**src/rtl/bcd_src_counter.sv**
```systemverilog
`default_nettype none
// ============================================================================
// Module   : bcd_src_counter
// Brief    : Debounced two-button up/down source counter feeding Binary2BCD.
//            Optional macro BCD_SRC_SATURATE_EN: saturate instead of wrap.
// Revision : 1.0 - initial release
// ============================================================================

module bcd_src_counter #(
  parameter int DEBOUNCE_CYCLES = 4,
  parameter int MAX_CNT         = 15
) (
  input  logic       Clk,
  input  logic       Rst,
  input  logic       BtnUp,
  input  logic       BtnDn,
  input  logic       Clr,
  output logic [3:0] Cnt,
  output logic       Wrap
);

  localparam logic [1:0] c_st_released     = 2'd0;
  localparam logic [1:0] c_st_wait_press   = 2'd1;
  localparam logic [1:0] c_st_pressed      = 2'd2;
  localparam logic [1:0] c_st_wait_release = 2'd3;

  localparam logic [7:0] c_deb = 8'(DEBOUNCE_CYCLES);
  localparam logic [3:0] c_max = 4'(MAX_CNT);

  logic [1:0] w_btn_raw;
  logic [1:0] w_step;
  logic       w_up;
  logic       w_dn;
  logic [3:0] r_cnt;
  logic       r_wrap;

  assign w_btn_raw = {BtnDn, BtnUp};

  for (genvar gi = 0; gi < 2; gi++) begin : g_btn
    logic       r_meta;
    logic       r_sync;
    logic [1:0] r_state;
    logic [7:0] r_dcnt;

    always_ff @(posedge Clk or posedge Rst) begin
      if (Rst) begin
        r_meta <= 1'b0;
        r_sync <= 1'b0;
      end else begin
        r_meta <= w_btn_raw[gi];
        r_sync <= r_meta;
      end
    end

    always_ff @(posedge Clk or posedge Rst) begin
      if (Rst) begin
        r_state <= c_st_released;
        r_dcnt  <= 8'd0;
      end else begin
        case (r_state)
          c_st_released: begin
            if (r_sync) begin
              r_state <= c_st_wait_press;
              r_dcnt  <= 8'd1;
            end
          end
          c_st_wait_press: begin
            if (!r_sync) begin
              r_state <= c_st_released;
              r_dcnt  <= 8'd0;
            end else if (r_dcnt == c_deb) begin
              r_state <= c_st_pressed;
              r_dcnt  <= 8'd0;
            end else begin
              r_dcnt <= r_dcnt + 8'd1;
            end
          end
          c_st_pressed: begin
            if (!r_sync) begin
              r_state <= c_st_wait_release;
              r_dcnt  <= 8'd1;
            end
          end
          c_st_wait_release: begin
            // A bounce back high during release returns to PRESSED silently.
            if (r_sync) begin
              r_state <= c_st_pressed;
              r_dcnt  <= 8'd0;
            end else if (r_dcnt == c_deb) begin
              r_state <= c_st_released;
              r_dcnt  <= 8'd0;
            end else begin
              r_dcnt <= r_dcnt + 8'd1;
            end
          end
          default: begin
            r_state <= c_st_released;
            r_dcnt  <= 8'd0;
          end
        endcase
      end
    end

    // Combinational so the count moves on the same edge the press is accepted.
    assign w_step[gi] = (r_state == c_st_wait_press) && r_sync && (r_dcnt == c_deb);
  end

  assign w_up = w_step[0];
  assign w_dn = w_step[1];

  always_ff @(posedge Clk or posedge Rst) begin
    if (Rst) begin
      r_cnt  <= 4'd0;
      r_wrap <= 1'b0;
    end else begin
      r_wrap <= 1'b0;
      if (Clr) begin
        r_cnt <= 4'd0;
      end else if (w_up && w_dn) begin
        r_cnt <= r_cnt;
      end else if (w_up) begin
        if (r_cnt == c_max) begin
`ifdef BCD_SRC_SATURATE_EN
          r_cnt  <= c_max;
`else
          r_cnt  <= 4'd0;
          r_wrap <= 1'b1;
`endif
        end else begin
          r_cnt <= r_cnt + 4'd1;
        end
      end else if (w_dn) begin
        if (r_cnt == 4'd0) begin
`ifdef BCD_SRC_SATURATE_EN
          r_cnt  <= 4'd0;
`else
          r_cnt  <= c_max;
          r_wrap <= 1'b1;
`endif
        end else begin
          r_cnt <= r_cnt - 4'd1;
        end
      end
    end
  end

  assign Cnt  = r_cnt;
  assign Wrap = r_wrap;

endmodule

`default_nettype wire

```
**config.mk**
```make
export PLATFORM = asap7
export DESIGN_NAME = bcd_src_counter
export DESIGN_NICKNAME = d
export VERILOG_FILES = /design/src/rtl/bcd_src_counter.sv
export SDC_FILE = /design/constraint.sdc
export NUM_CORES = 1
export LEC_CHECK = 0
export BUFFER_PORTS_ARGS = -buffer_cell BUFx2_ASAP7_75t_R
export CORE_AREA = 1 1 10.2 8.2
export CORNER = TC
export CTS_CLUSTER_SIZE = 25
export DETAILED_ROUTE_END_ITERATION = 6
export DIE_AREA = 0 0 11.2 9.2
export GPL_TIMING_DRIVEN = 0
export PLACE_DENSITY = 0.59
export REMOVE_ABC_BUFFERS = 1
export SLEW_MARGIN = 20
export SYNTH_ARGS = -nofsm -noshare
export SYNTH_HDL_FRONTEND = slang
export SYNTH_SLANG_ARGS = --single-unit
```
**constraint.sdc**
```tcl
# times in ps, capacitances in fF
create_clock -name Clk -period 425 [get_ports Clk]
set_clock_uncertainty 15 [all_clocks]
set_input_delay 85 -clock Clk [delete_from_list [all_inputs] [get_ports Clk]]
set_output_delay 85 -clock Clk [all_outputs]
set_load 2 [all_outputs]
```
**asap7_excerpts/config.mk**
```make
# Some lines of asap7/config.mk
# The design's config.mk overrides what is set with ?=.
export DONT_USE_CELLS          = *x1p*_ASAP7* *xp*_ASAP7*
export DONT_USE_CELLS          += SDF* ICG*
export PLACE_DENSITY ?= 0.60
export MIN_ROUTING_LAYER       ?= M2
export MIN_CLK_ROUTING_LAYER   ?= M4
export MAX_ROUTING_LAYER       ?= M7
```
**asap7_excerpts/tech.lef**
```lef
# Some lines of asap7/lef/asap7_tech_1x_201209.lef
LAYER M1
  TYPE ROUTING ;
  DIRECTION VERTICAL ;
  PITCH 0.036 ;
  WIDTH 0.018 ;
END M1
LAYER M2
  TYPE ROUTING ;
  DIRECTION HORIZONTAL ;
  WIDTH 0.018 ;
  PITCH 0.045 0.036 ;
END M2
LAYER M3
  TYPE ROUTING ;
  DIRECTION VERTICAL ;
  PITCH 0.036 ;
  WIDTH 0.018 ;
END M3
LAYER M4
  TYPE ROUTING ;
  DIRECTION HORIZONTAL ;
  PITCH 0.048 ;
  WIDTH 0.024 ;
END M4
LAYER M5
  TYPE ROUTING ;
  DIRECTION VERTICAL ;
  PITCH 0.048 ;
  WIDTH 0.024 ;
END M5
LAYER M6
  TYPE ROUTING ;
  DIRECTION HORIZONTAL ;
  PITCH 0.064 ;
  WIDTH 0.032 ;
END M6
LAYER M7
  TYPE ROUTING ;
  DIRECTION VERTICAL ;
  PITCH 0.064 ;
  WIDTH 0.032 ;
  TYPE ROUTING ;
  DIRECTION VERTICAL ;
END M7
# Some lines of asap7/lef/asap7sc7p5t_28_R_1x_220121a.lef
SITE asap7sc7p5t
  CLASS CORE ;
  SIZE 0.054 BY 0.270 ;
END asap7sc7p5t
```
**asap7_excerpts/setRC.tcl**
```tcl
# Some lines of asap7/setRC.tcl
# Resistance in kohm and capacitance in fF, per um of wire. Final timing uses extracted values instead.
set_layer_rc -layer M2 -resistance 4.62311E-02 -capacitance 1.84542E-01
set_layer_rc -layer M3 -resistance 3.63251E-02 -capacitance 1.53955E-01
set_layer_rc -layer M4 -resistance 2.03083E-02 -capacitance 1.89434E-01
set_layer_rc -layer M5 -resistance 1.93005E-02 -capacitance 1.71593E-01
set_layer_rc -layer M6 -resistance 1.18619E-02 -capacitance 1.76146E-01
set_layer_rc -layer M7 -resistance 1.25311E-02 -capacitance 1.47030E-01
set_wire_rc -signal -resistance 3.23151E-02 -capacitance 1.73323E-01
set_wire_rc -clock -resistance 5.13971E-02 -capacitance 1.44549E-01
```
**asap7_excerpts/cells.lib**
```liberty
/* An excerpt, not the whole library; the values are those that the flow read. It holds, for a
   selection of cell families, the type with the most total area after synthesis (run 1). Some cells
   of the worst setup path after layout (run 1) are included. Some of that path's arcs have their
   delay table, with only the index points near the path's slews and loads. Further tables are
   examples, with their first few index points only. All files have the units and conditions of the
   first. Other cells, attributes and tables are omitted. */
/* asap7/lib/NLDM/asap7sc7p5t_AO_RVT_TT_nldm_211120.lib.gz */
library (asap7sc7p5t_AO_RVT_TT_nldm_211120) {
  delay_model : table_lookup;
  capacitive_load_unit (1,ff);
  leakage_power_unit : "1pW";
  time_unit : "1ps";
  voltage_unit : "1V";
  input_threshold_pct_fall : 50;
  input_threshold_pct_rise : 50;
  nom_temperature : 25;
  nom_voltage : 0.7;
  output_threshold_pct_fall : 50;
  output_threshold_pct_rise : 50;
  slew_lower_threshold_pct_fall : 10;
  slew_lower_threshold_pct_rise : 10;
  slew_upper_threshold_pct_fall : 90;
  slew_upper_threshold_pct_rise : 90;
  operating_conditions (PVT_0P7V_25C) {
    process : 1;
    temperature : 25;
    voltage : 0.7;
  }
  lu_table_template (delay_template_7x7_x1) {
    variable_1 : input_net_transition;
    variable_2 : total_output_net_capacitance;
  }
  cell (AO21x1_ASAP7_75t_R) {
    area : 0.08748;
    leakage_power () {
      value : 121.333;
    }
    pin (Y) {
      direction : output;
      function : "(A1 * A2) + (B)";
      max_capacitance : 46.08;
    }
    pin (A1) {
      direction : input;
      capacitance : 0.556025;
    }
    pin (A2) {
      direction : input;
      capacitance : 0.57002;
    }
    pin (B) {
      direction : input;
      capacitance : 0.570737;
    }
  }
  cell (AOI21x1_ASAP7_75t_R) {
    area : 0.11664;
    pin (Y) {
      direction : output;
      function : "(!A1 * !B) + (!A2 * !B)";
      max_capacitance : 23.04;
      timing () {
        related_pin : "A1";
        timing_sense : negative_unate;
        timing_type : combinational;
        cell_rise (delay_template_7x7_x1) {
          index_1 ("5, 10, 20");
          index_2 ("0.36, 0.72");
          values ( \
            "8.22399, 9.76198", \
            "9.4793, 11.0027", \
            "11.3523, 13.1862" \
          );
        }
      }
    }
    pin (A1) {
      direction : input;
      capacitance : 1.11252;
    }
    pin (A2) {
      direction : input;
      capacitance : 0.963289;
    }
    pin (B) {
      direction : input;
      capacitance : 1.13437;
    }
  }
}
/* asap7/lib/NLDM/asap7sc7p5t_INVBUF_RVT_TT_nldm_220122.lib.gz */
library (asap7sc7p5t_INVBUF_RVT_TT_nldm_211120) {
  power_lut_template (power_template_7x7_x1) {
    variable_1 : input_transition_time;
    variable_2 : total_output_net_capacitance;
  }
  cell (INVx1_ASAP7_75t_R) {
    area : 0.04374;
    leakage_power () {
      value : 51.1588;
    }
    pin (Y) {
      direction : output;
      function : "!A";
      max_capacitance : 46.08;
      internal_power () {
        related_pin : "A";
        rise_power (power_template_7x7_x1) {
          index_1 ("5, 10, 20");
          index_2 ("0.72, 1.44, 2.88");
          values ( \
            "0.121576, 0.124757, 0.126906", \
            "0.116237, 0.119238, 0.120157", \
            "0.114365, 0.116262, 0.120033" \
          );
        }
      }
    }
    pin (A) {
      direction : input;
      capacitance : 0.619928;
    }
  }
}
/* asap7/lib/NLDM/asap7sc7p5t_SEQ_RVT_TT_nldm_220123.lib */
library (asap7sc7p5t_SEQ_RVT_TT_nldm_220123) {
  lu_table_template (delay_template_7x7) {
    variable_1 : input_net_transition;
    variable_2 : total_output_net_capacitance;
  }
  power_lut_template (passive_power_template_7x1) {
    variable_1 : input_transition_time;
  }
  cell (DFFASRHQNx1_ASAP7_75t_R) {
    area : 0.37908;
    leakage_power () {
      value : 288.555;
    }
    pin (QN) {
      direction : output;
      function : "IQN";
      max_capacitance : 46.08;
      timing () {
        related_pin : "CLK";
        timing_sense : non_unate;
        timing_type : rising_edge;
        cell_rise (delay_template_7x7) {
          index_1 ("20, 40");
          index_2 ("1.44, 2.88, 5.76");
          values ( \
            "61.5683, 70.0939, 84.197", \
            "67.1315, 75.668, 89.7751" \
          );
        }
      }
    }
    pin (CLK) {
      direction : input;
      capacitance : 0.462899;
      internal_power () {
        when : "(!D * !RESETN * !SETN * !QN)";
        rise_power (passive_power_template_7x1) {
          index_1 ("5, 10, 20");
          values ( \
            "0.267014, 0.264108, 0.259228" \
          );
        }
      }
    }
    pin (D) {
      direction : input;
      capacitance : 0.561679;
    }
    pin (RESETN) {
      direction : input;
      capacitance : 0.73979;
    }
    pin (SETN) {
      direction : input;
      capacitance : 1.07945;
    }
    ff (IQN,IQNN) {
      clear : "!SETN";
      clocked_on : "CLK";
      next_state : "!D";
      preset : "!RESETN";
    }
  }
}
/* asap7/lib/NLDM/asap7sc7p5t_SIMPLE_RVT_TT_nldm_211120.lib.gz */
library (asap7sc7p5t_SIMPLE_RVT_TT_nldm_211120) {
  lu_table_template (delay_template_7x7_x1) {
    variable_1 : input_net_transition;
    variable_2 : total_output_net_capacitance;
  }
  cell (AND5x1_ASAP7_75t_R) {
    area : 0.11664;
    pin (Y) {
      direction : output;
      function : "(A * B * C * D * E)";
      max_capacitance : 368.64;
      timing () {
        related_pin : "E";
        timing_sense : positive_unate;
        timing_type : combinational;
        cell_rise (delay_template_7x7_x1) {
          index_1 ("10, 20");
          index_2 ("5.76, 11.52");
          values ( \
            "61.6169, 85.1596", \
            "63.2084, 86.7433" \
          );
        }
      }
    }
    pin (A) {
      direction : input;
      capacitance : 0.515454;
    }
    pin (B) {
      direction : input;
      capacitance : 0.467662;
    }
    pin (C) {
      direction : input;
      capacitance : 0.466734;
    }
    pin (D) {
      direction : input;
      capacitance : 0.468173;
    }
    pin (E) {
      direction : input;
      capacitance : 0.505024;
    }
  }
  cell (OR3x1_ASAP7_75t_R) {
    area : 0.08748;
    leakage_power () {
      value : 98.7865;
    }
    pin (Y) {
      direction : output;
      function : "(A) + (B) + (C)";
      max_capacitance : 46.08;
      timing () {
        related_pin : "B";
        timing_sense : positive_unate;
        timing_type : combinational;
        cell_fall (delay_template_7x7_x1) {
          index_1 ("40, 80");
          index_2 ("0.72, 1.44");
          values ( \
            "35.4464, 39.0772", \
            "42.1911, 46.0072" \
          );
        }
      }
    }
    pin (A) {
      direction : input;
      capacitance : 0.591509;
    }
    pin (B) {
      direction : input;
      capacitance : 0.553062;
    }
    pin (C) {
      direction : input;
      capacitance : 0.553348;
    }
  }
}
```
# Cells and area after synthesis (run 1), for the excerpt's cell types
[synth_cell_usage]
columns = ["cell", "count", "area_um2"]
rows = [
  ["DFFASRHQNx1", 29, 10.993],
  ["INVx1", 30, 1.312],
  ["AO21x1", 14, 1.225],
  ["OR3x1", 12, 1.050],
  ["AOI21x1", 6, 0.700],
  ["AND5x1", 2, 0.233],
  ["types not in the excerpt (21)", 86, 9.156],
  ["total", 179, 24.669],
]

# Slew, load and delay along the final worst setup path (run 1)
# Loads are pin plus wire capacitance. Wire resistance can move a delay away from a plain table lookup.
[layout_path_start]
kind = "reg-to-reg"
launch_clock_arrival_ps = 49.2
[layout_arcs]
columns = ["cell", "arc", "edges", "input_wire_delay_ps", "input_transition_ps", "fanout", "load_cap_fF", "arc_delay_ps", "out_arrival_ps"]
rows = [
  ["DFFASRHQNx1", "CLK -> QN", "rise -> rise", 0.0, 28.0, 5, 3.83, 76.7, 125.9],
  ["AND4x1", "B -> Y", "rise -> rise", 0.7, 49.0, 1, 0.76, 37.3, 163.9],
  ["AND5x1", "E -> Y", "rise -> rise", 0.1, 15.3, 11, 9.13, 75.1, 239.0],
  ["AOI211x1", "A1 -> Y", "rise -> fall", 2.5, 93.6, 3, 2.27, 41.5, 283.1],
  ["OR3x1", "B -> Y", "fall -> fall", 0.2, 50.2, 1, 1.17, 39.4, 322.8],
  ["AOI21x1", "A1 -> Y", "fall -> rise", 0.1, 16.1, 1, 0.59, 11.7, 334.5],
]
[layout_capture]
t_arrival_ps = 334.6
required_time_ps = 445.0
slack_ps = 110.4

==> results_dict.tcl, run 1 <==
set metrics [dict create \
    vias 1675 \
    min_period_ps 314.6 \
    rr_worst_depth 5 \
    clock_latency_ps 49 \
    maxSlewViolCount 0 \
    synth_cell_type_count 27 \
    grt_pass1_wl_um 608 \
    nFillCells 330 \
    die_y_um 9.200 \
    ys_warn_count 1 \
    rr_startpoint "g_btn[1].r_dcnt[5]" \
    status "finished clean" \
    post-cts-setup-buffers 0 \
    first_global_vias 1402 \
    startpoint_type "register" \
    place_inst 261 \
    final-seq-area_sq_um 10.99 \
    setup.worst_path.end_class "register" \
    ys.flop_type "DFFASRHQNx1" \
    clk_pin_slew_ps 28 \
    layout.nets 221 \
    rsz0062_at_grt "no" \
    ant_nets 0 \
    start_util_pct 38.51 \
    synth.avg_cell_area_sq_um 0.1378 \
    cp.required_ps 445 \
    cts_resized 0 \
    track_usage_pct 4.571 \
    rows 26 \
    routed_via_density 6.227 \
    critPathKind "register to register" \
    fmax_mhz 3179 \
    worstHoldStart "BtnUp" \
    synthCells 179 \
    synth_most_common_cell "INVx1" \
    hold_buffers 0 \
    cts_buffer_depth 2 \
    multiInputGateArea_sq_um 11.37 \
    numCtsBuffers 5 \
    hold_viol 0 \
    async_flop_share_pct 100.0 \
    final_cells 269 \
    drive_gt1_share_pct 21.20 \
    wl_m3_um 167 \
    portBuffers 9 \
    die_w_um 11.20 \
    gp_congestion 0.5079 \
    drt_wl_total_um 375 \
    min_delay_path_depth 1 \
    syn_area_sq_um 24.67 \
    htree_levels 2 \
    drv_cap 0 \
    critical_path.max_fanout 11 \
    leakage_uw 0.01835 \
    cp.arrival_ps 335 \
    avgRoutedWirePerCell_um 1.394 \
    slew_headroom_pct 70.76 \
    setup_tns_ps 0 \
    synth.top_cell.area_share_pct 44.56 \
    yosysSeqAreaShare_pct 44.56 \
    timing.final.crit_share_pct 74.01 \
    io_pins 10 \
    top_layer_used "M5" \
    num_antenna_cells 0 \
    r2r_slack_ps 110 \
    synth_area_leader_cell "DFFASRHQNx1" \
    drc 0 \
    max-vdd-ir-drop_mv 2.483 \
    wl_m4_um 24 \
    wl_m2_um 177 \
    power.density_nw_per_um2 9411 \
    die_area_sq_um 103.0 \
    synth_common_cells "30 x INVx1, 29 x DFFASRHQNx1, 14 x AO21x1" \
    dpl.hpwl_um 277.5 \
    grt_max_degree 13 \
    cts_tree "done" \
    utilization_pct 43.70 \
    drt-initial-drc-count 34 \
    hold_path.class "primary input to register" \
    area_delta_synth_final_pct 13.48 \
    worstMarginPinSlew_ps 93.57 \
    root_buffer "BUFx2" \
    synth_area_leaders "DFFASRHQNx1 45%, INVx1 5.3%, AO21x1 5.0%" \
    numClockSinks 29 \
    first_pass_iters 3 \
    setup_violations 0 \
    reg2reg_to "Cnt[2]" \
    min_to "g_btn[0].r_meta" \
    core_sq_um 64.06 \
    gr-total-overflow 0 \
    ys_seq_elements 29 \
]
## logic make-up (layout without fill, tap and decap cells)
family                    after synthesis  after routing  share of synthesized area (%)
xor gates and xnor gates                4              4                          2.600
AOI/OAI and AO/OA                      49             49                          21.99
other                                   1             29                         0.1773
and+or+nand+nor                        57             57                          21.51
DFF                                    29             29                          44.56
buffers and inverters                  39             49                          9.161
## where the power goes
group / switching [uW] / internal, uW / leakage [uW]
Clock: 26.4 / 18.8 / 0.000546
Combinational: 57.0 / 55.4 / 0.0133
Sequential: 27.1 / 78.7 / 0.00452
## metal layers
layer / global-route usage (%) / vias to the layer above
M1: - / 663
M3: 7.646 / 50
M2: 11.54 / 953
M7: 0 / -
M6: 0 / 0
M5: 1.251 / 0
M4: 2.172 / 9
## cells in the final DEF (no fill, tap or decap), types with 2 or more instances in the layout
cell type	netlist	routed
AND2x2	3	3
AND3x1	5	5
AND4x1	8	8
AND5x1	2	2
AO21x1	14	14
AO21x2	4	4
AO32x1	5	5
AOI211x1	4	4
AOI21x1	6	6
BUFx2	5	17
BUFx6f	4	2
DFFASRHQNx1	29	29
INVx1	30	30
NAND2x1	9	9
NOR2x1	6	6
OA211x2	5	5
OA21x2	4	4
OAI21x1	7	7
OR2x2	5	5
OR3x1	12	12
OR4x1	3	3
OR5x1	2	2
TIEHIx1	1	29
XNOR2x2	3	3
## final cells by class
cell class	instances	area share, %
clock buffer	8	2.083
tie	29	4.531
multi-input combinational	110	40.63
inverter	30	4.688
timing repair buffer	11	3.385
sequential	29	39.27
tap	52	5.417
## stage by stage
stage / power (uW) / hold slack, ps / worst slack, ps / instance area [sq um]
floorplan: 205.9 / 31.63 / 129.7 / 24.95
global placement: 218.7 / 31.70 / 111.7 / 27.12
detailed placement: 219.8 / 32.09 / 110.6 / 27.41
CTS: 265.0 / 16.58 / 111.5 / 27.99
global route: 274.8 / 12.99 / 99.68 / 27.99
finish: 263.4 / 18.56 / 110.5 / 27.99
## worst max path at each step
stage | from | end | slack (ps) | depth (start not counted)
6_report | g_btn[1].r_dcnt[5] | Cnt[2] | 110 | 5
5_1_grt | g_btn[1].r_dcnt[5] | Cnt[2] | 100 | 5
4_1_cts | g_btn[1].r_dcnt[5] | Cnt[2] | 111 | 5
3_5_place_dp | g_btn[1].r_dcnt[5] | Cnt[2] | 111 | 5
3_3_place_gp | g_btn[1].r_dcnt[5] | Cnt[2] | 112 | 5
2_1_floorplan | g_btn[1].r_dcnt[5] | Cnt[2] | 130 | 5
## registers in the layout, summed over array words and instances, names as in the netlist
signal,flops
g_btn.r_dcnt,16
Cnt,4
g_btn.r_state,4
g_btn.r_meta,2
g_btn.r_sync,2
Wrap,1
## critical path: stages (launching register included)
cell,delay (ps)
DFFASRHQNx1,77
AND4x1,37
AND5x1,75
AOI211x1,42
OR3x1,39
AOI21x1,12
No activity file was read; power rests on OpenSTA's default activity.
==> inputs of run 2 (changes only) <==
--- a/config.mk
+++ b/config.mk
@@ -12,7 +12,7 @@
 export DETAILED_ROUTE_END_ITERATION = 6
 export DIE_AREA = 0 0 11.2 9.2
 export GPL_TIMING_DRIVEN = 0
-export PLACE_DENSITY = 0.59
+export PLACE_DENSITY = 0.61
 export REMOVE_ABC_BUFFERS = 1
 export SLEW_MARGIN = 20
 export SYNTH_ARGS = -nofsm -noshare
==> constraint.sdc (replaced) <==
# times in ps, capacitances in fF
create_clock -name Clk -period 270 [get_ports Clk]
set_clock_uncertainty 15 [all_clocks]
set_input_delay 54 -clock Clk [delete_from_list [all_inputs] [get_ports Clk]]
set_output_delay 54 -clock Clk [all_outputs]
set_load 2 [all_outputs]
==> results_dict.tcl, run 2 (synthesized netlist as in run 1, its figures left out) <==
set metrics [dict create \
    drc 0 \
    startpoint_type "register" \
    min_to "Cnt[0]" \
    regMostFlops "g_btn.r_dcnt" \
    drt-initial-drc-count 58 \
    clock_latency_ps 50 \
    nFillCells 343 \
    maxSlewViolCount 0 \
    hold_path.class "primary input to register" \
    largest_register_ffs 16 \
    max-vdd-ir-drop_mv 4.513 \
    setup.worst_path.end_class "register" \
    power.density_nw_per_um2 16020 \
    grt_pass1_wl_um 706 \
    reg2reg_to "Cnt[3]" \
    core_sq_um 64.06 \
    die_y_um 9.200 \
    final_cell_mix "29 x DFFASRHQNx1, 29 x TIEHIx1, 29 x INVx1" \
    final_cell_area_sq_um 31.32 \
    fin_ws_ps -1.365 \
    die_area_sq_um 103.0 \
    hold_viol 0 \
    io_pins 10 \
    slowest_stage "DFFASRHQNx1" \
    gr-total-overflow 0 \
    avgRoutedWirePerCell_um 1.500 \
    grt_max_degree 14 \
    rr_worst_depth 5 \
    numCtsBuffers 5 \
    place_inst 261 \
    rows 26 \
    num_antenna_cells 0 \
    ant_nets 0 \
    drt_wl_total_um 444 \
    violations "setup timing" \
    placed_cell_area_sq_um 27.41 \
    critical_path.max_fanout 5 \
    first_pass_iters 3 \
    cts_buffer_depth 2 \
    clk_pin_slew_ps 31 \
    setup_violations 2 \
    area_delta_synth_final_pct 26.95 \
    cp.arrival_ps 289 \
    drv_cap 0 \
    drive_gt1_share_pct 31.15 \
    gp_congestion 0.5106 \
    leakage_uw 0.02348 \
    worstMarginPinSlew_ps 85.89 \
    critPathKind "register to register" \
    worstPathCellList "NAND2x1, OR5x2, OA211x2, OR3x1, AOI21x1" \
    htree_levels 2 \
    r2r_slack_ps -1 \
    vias 1843 \
    status "finished, violations left" \
    post-place-ws_ps -43.84 \
    cp.required_ps 287 \
    fmax_mhz 3685 \
    utilization_pct 48.88 \
    routed_via_density 6.226 \
    final_cells 296 \
    min_delay_path_depth 2 \
    timing.final.crit_share_pct 100.5 \
    first_global_vias 1526 \
    cts_tree "done" \
    numClockSinks 29 \
    rsz0062_at_grt "yes" \
    rr_startpoint "g_btn[0].r_dcnt[0]" \
    die_w_um 11.20 \
    layout.nets 248 \
    slew_headroom_pct 73.16 \
    root_buffer "BUFx2" \
    min_period_ps 271.4 \
    portBuffers 9 \
    start_util_pct 38.51 \
    cpPeakStageDelay_ps 70 \
    dpl.hpwl_um 281.2 \
    worstHoldStart "Clr" \
    track_usage_pct 5.332 \
]
[run 2: what timing repair did]
item	4_1_cts	5_1_grt
gates resized for setup	4	2
pin swaps	4	14
setup endpoints to repair	20	13
endpoints found under the hold margin	2	0
hold buffers	2	0
gates cloned	2	0
setup buffers	15	8
[run 2: critical path: cells and delay by family (launching register included)]
kind	cells	cell delay (ps)
AO/OA/AOI/OAI	2	52
flip-flops	1	70
AND/OR/NAND/NOR	3	115
[run 2: routing by layer]
layer  wire, um  global-route usage (%)
M2          192                   13.23
M3          207                   9.140
M4           39                   2.607
M5            5                   1.332
M6            0                       0
M7            0                       0
[run 2: worst max path at each step]
stage	cells past startpoint	endpoint	start
2_1_floorplan	5	Cnt[2]	g_btn[1].r_dcnt[5]
3_3_place_gp	5	Cnt[2]	g_btn[1].r_dcnt[5]
3_5_place_dp	5	Cnt[2]	g_btn[1].r_dcnt[5]
4_1_cts	6	g_btn[1].r_state[1]	g_btn[1].r_dcnt[7]
5_1_grt	5	Cnt[0]	g_btn[0].r_dcnt[6]
6_report	5	Cnt[3]	g_btn[0].r_dcnt[0]
[run 2: layout make-up]
type	instances	area (sq um)	share of cell area [%]
clock buffer	8	0.9185	2.933
inverter	30	1.327	4.237
multi-input combinational	112	12.13	38.73
sequential	29	10.99	35.10
tap	52	1.516	4.842
tie	29	1.268	4.050
timing repair buffer	36	3.164	10.10
[run 2: power breakdown]
part           internal, uW  leakage [uW]  total [uW]  switching, uW
Sequential              124       0.00452         153           29.7
Combinational           124        0.0178         246            122
Clock                  58.8       0.00113         103           44.0
Total                   306        0.0235         502            196
[run 2: metrics by stage]
step / TNS, ps / total power (uW) / hold WS, ps
after floorplan: -229.9 / 324.1 / 28.62
final: -1.418 / 501.8 / 2.223
after global placement: -553.5 / 343.7 / 31.84
after CTS: -1.520 / 480.8 / 0.6985
after detailed placement: -579.6 / 345.8 / 32.95
after global routing: -28.45 / 520.2 / 0.07302
==> inputs of run 3 (changes only) <==
--- a/config.mk
+++ b/config.mk
@@ -5,14 +5,14 @@
 export SDC_FILE = /design/constraint.sdc
 export NUM_CORES = 1
 export LEC_CHECK = 0
-export BUFFER_PORTS_ARGS = -buffer_cell BUFx2_ASAP7_75t_R
 export CORE_AREA = 1 1 10.2 8.2
 export CORNER = TC
 export CTS_CLUSTER_SIZE = 25
 export DETAILED_ROUTE_END_ITERATION = 6
 export DIE_AREA = 0 0 11.2 9.2
+export DONT_BUFFER_PORTS = 1
 export GPL_TIMING_DRIVEN = 0
-export PLACE_DENSITY = 0.61
+export PLACE_DENSITY = 0.6
 export REMOVE_ABC_BUFFERS = 1
 export SLEW_MARGIN = 20
 export SYNTH_ARGS = -nofsm -noshare
==> results_dict.tcl, run 3 (synthesized netlist as in run 1, its figures left out) <==
set metrics [dict create \
    rr_startpoint "g_btn[0].r_dcnt[1]" \
    max-vdd-ir-drop_mv 3.710 \
    critical_path.max_fanout 5 \
    hold_path.class "primary input to register" \
    routed_via_density 6.229 \
    timing.final.crit_share_pct 101.0 \
    critPathKind "register to register" \
    drt-initial-drc-count 51 \
    cp.arrival_ps 289 \
    cts_buffer_depth 2 \
    track_usage_pct 5.381 \
    portBuffers 0 \
    power.density_nw_per_um2 15360 \
    io_pins 10 \
    drive_gt1_share_pct 29.17 \
    status "finished, violations left" \
    fin_ws_ps -2.774 \
    power.total_uw 470.5 \
    largest_register_ffs 16 \
    hold_viol 0 \
    final-seq-area_sq_um 10.99 \
    area_delta_synth_final_pct 24.17 \
    min_period_ps 272.8 \
    first_global_vias 1625 \
    gp_congestion 0.5351 \
    fmax_mhz 3666 \
    placed_cell_area_sq_um 26.75 \
    start_util_pct 38.51 \
    setup_violations 4 \
    leakage_uw 0.02269 \
    startpoint "g_btn[0].r_dcnt[1]" \
    numCtsBuffers 5 \
    grt_max_degree 13 \
    drc 0 \
    drv_cap 0 \
    regMostFlops "g_btn.r_dcnt" \
    numClockSinks 29 \
    use_m2_pct 13.52 \
    use_m3_pct 9.468 \
    die_w_um 11.20 \
    layout.nets 245 \
    core_sq_um 64.06 \
    die_area_sq_um 103.0 \
    setup.worst_path.end_class "register" \
    maxSlewViolCount 0 \
    num_antenna_cells 0 \
    final_cell_mix "29 x DFFASRHQNx1, 29 x TIEHIx1, 29 x INVx1" \
    root_buffer "BUFx2" \
    violations "setup timing" \
    rows 26 \
    grt_pass1_wl_um 723 \
    final_cell_area_sq_um 30.63 \
    gr-total-overflow 0 \
    ant_nets 0 \
    vias 1819 \
    clk_pin_slew_ps 28 \
    die_y_um 9.200 \
    nFillCells 340 \
    htree_levels 2 \
    worstMarginPinSlew_ps 81.45 \
    cp.required_ps 286 \
    slew_headroom_pct 74.55 \
    multiInputGateArea_sq_um 11.90 \
    avgRoutedWirePerCell_um 1.503 \
    clock_latency_ps 49 \
    dpl.hpwl_um 281.5 \
    rsz0062_at_grt "yes" \
    grt_use_m4_pct 2.014 \
    worstHoldStart "Clr" \
    cts_tree "done" \
    first_pass_iters 3 \
    startpoint_type "register" \
    drt_wl_total_um 439 \
    grt-busiest-layer "M2" \
]
==> run 3: cell type report <==
class,instances,area share [%]
multi-input cells,112,38.84
flip-flops and latches,29,35.89
repair buffers,33,9.852
well taps,52,4.950
inverters,30,4.331
tie cells,29,4.141
clock buffers,7,1.999
==> run 3: power by group <==
part / total, uW / switching (uW) / internal (uW)
combinational: 250 / 128 / 122
clock: 75.7 / 41.0 / 34.8
sequential: 145 / 20.8 / 124
total: 470 / 190 / 281
==> run 3: worst paths after layout <==
| path | to | slack (ps) | cells past startpoint |
|---|---|---|---|
| worst max-delay path | Cnt[0] | -3 | 5 |
| worst min register to register | g_btn[1].r_sync | 31 | 1 |
| worst max register to register | Cnt[0] | -3 | 5 |
| min in group asynchronous | g_btn[1].r_dcnt[1] | 18 | 3 |
| max in group asynchronous | Wrap | 161 | 4 |
| worst min-delay path | Cnt[1] | 3 | 2 |
==> run 3: per-layer routing <==
metal  vias to the layer above  wire (um)
M2                        1000        192
M7                           -          0
M1                         718          -
M4                           9         36
M5                           0          6
M6                           0          0
M3                          92        203
==> run 3: critical path: stages, from the launching register on <==
cell and delay [ps]:
DFFASRHQNx1 72, NAND2x1 16, OR5x2 65, OA211x2 41
OR3x1 32, AOI21x1 13
==> run 3: through the flow <==
stage / hold slack (ps) / TNS, ps / cells / setup slack (ps) / util, %
after floorplan: 28.62 / -229.9 / 198 / -25.34 / -
after global placement: 28.66 / -586.9 / 250 / -43.43 / 41.31
after detailed placement: 28.67 / -597.1 / 252 / -43.65 / 41.76
after CTS: 0.06978 / -1.223 / 288 / -1.223 / 47.04
after global routing: 0.1962 / -37.51 / 292 / -7.329 / 47.82
final: 3.356 / -5.771 / 292 / -2.774 / 47.82
==> run 3: timing repair <==
| item | 4_1_cts | 5_1_grt |
|---|---|---|
| gates cloned | 2 | 0 |
| resized for setup | 3 | 1 |
| pin swaps | 3 | 8 |
| setup buffers | 22 | 3 |
| endpoints found under the setup margin | 20 | 9 |
| hold buffers | 6 | 1 |
| endpoints found under the hold margin | 13 | 6 |
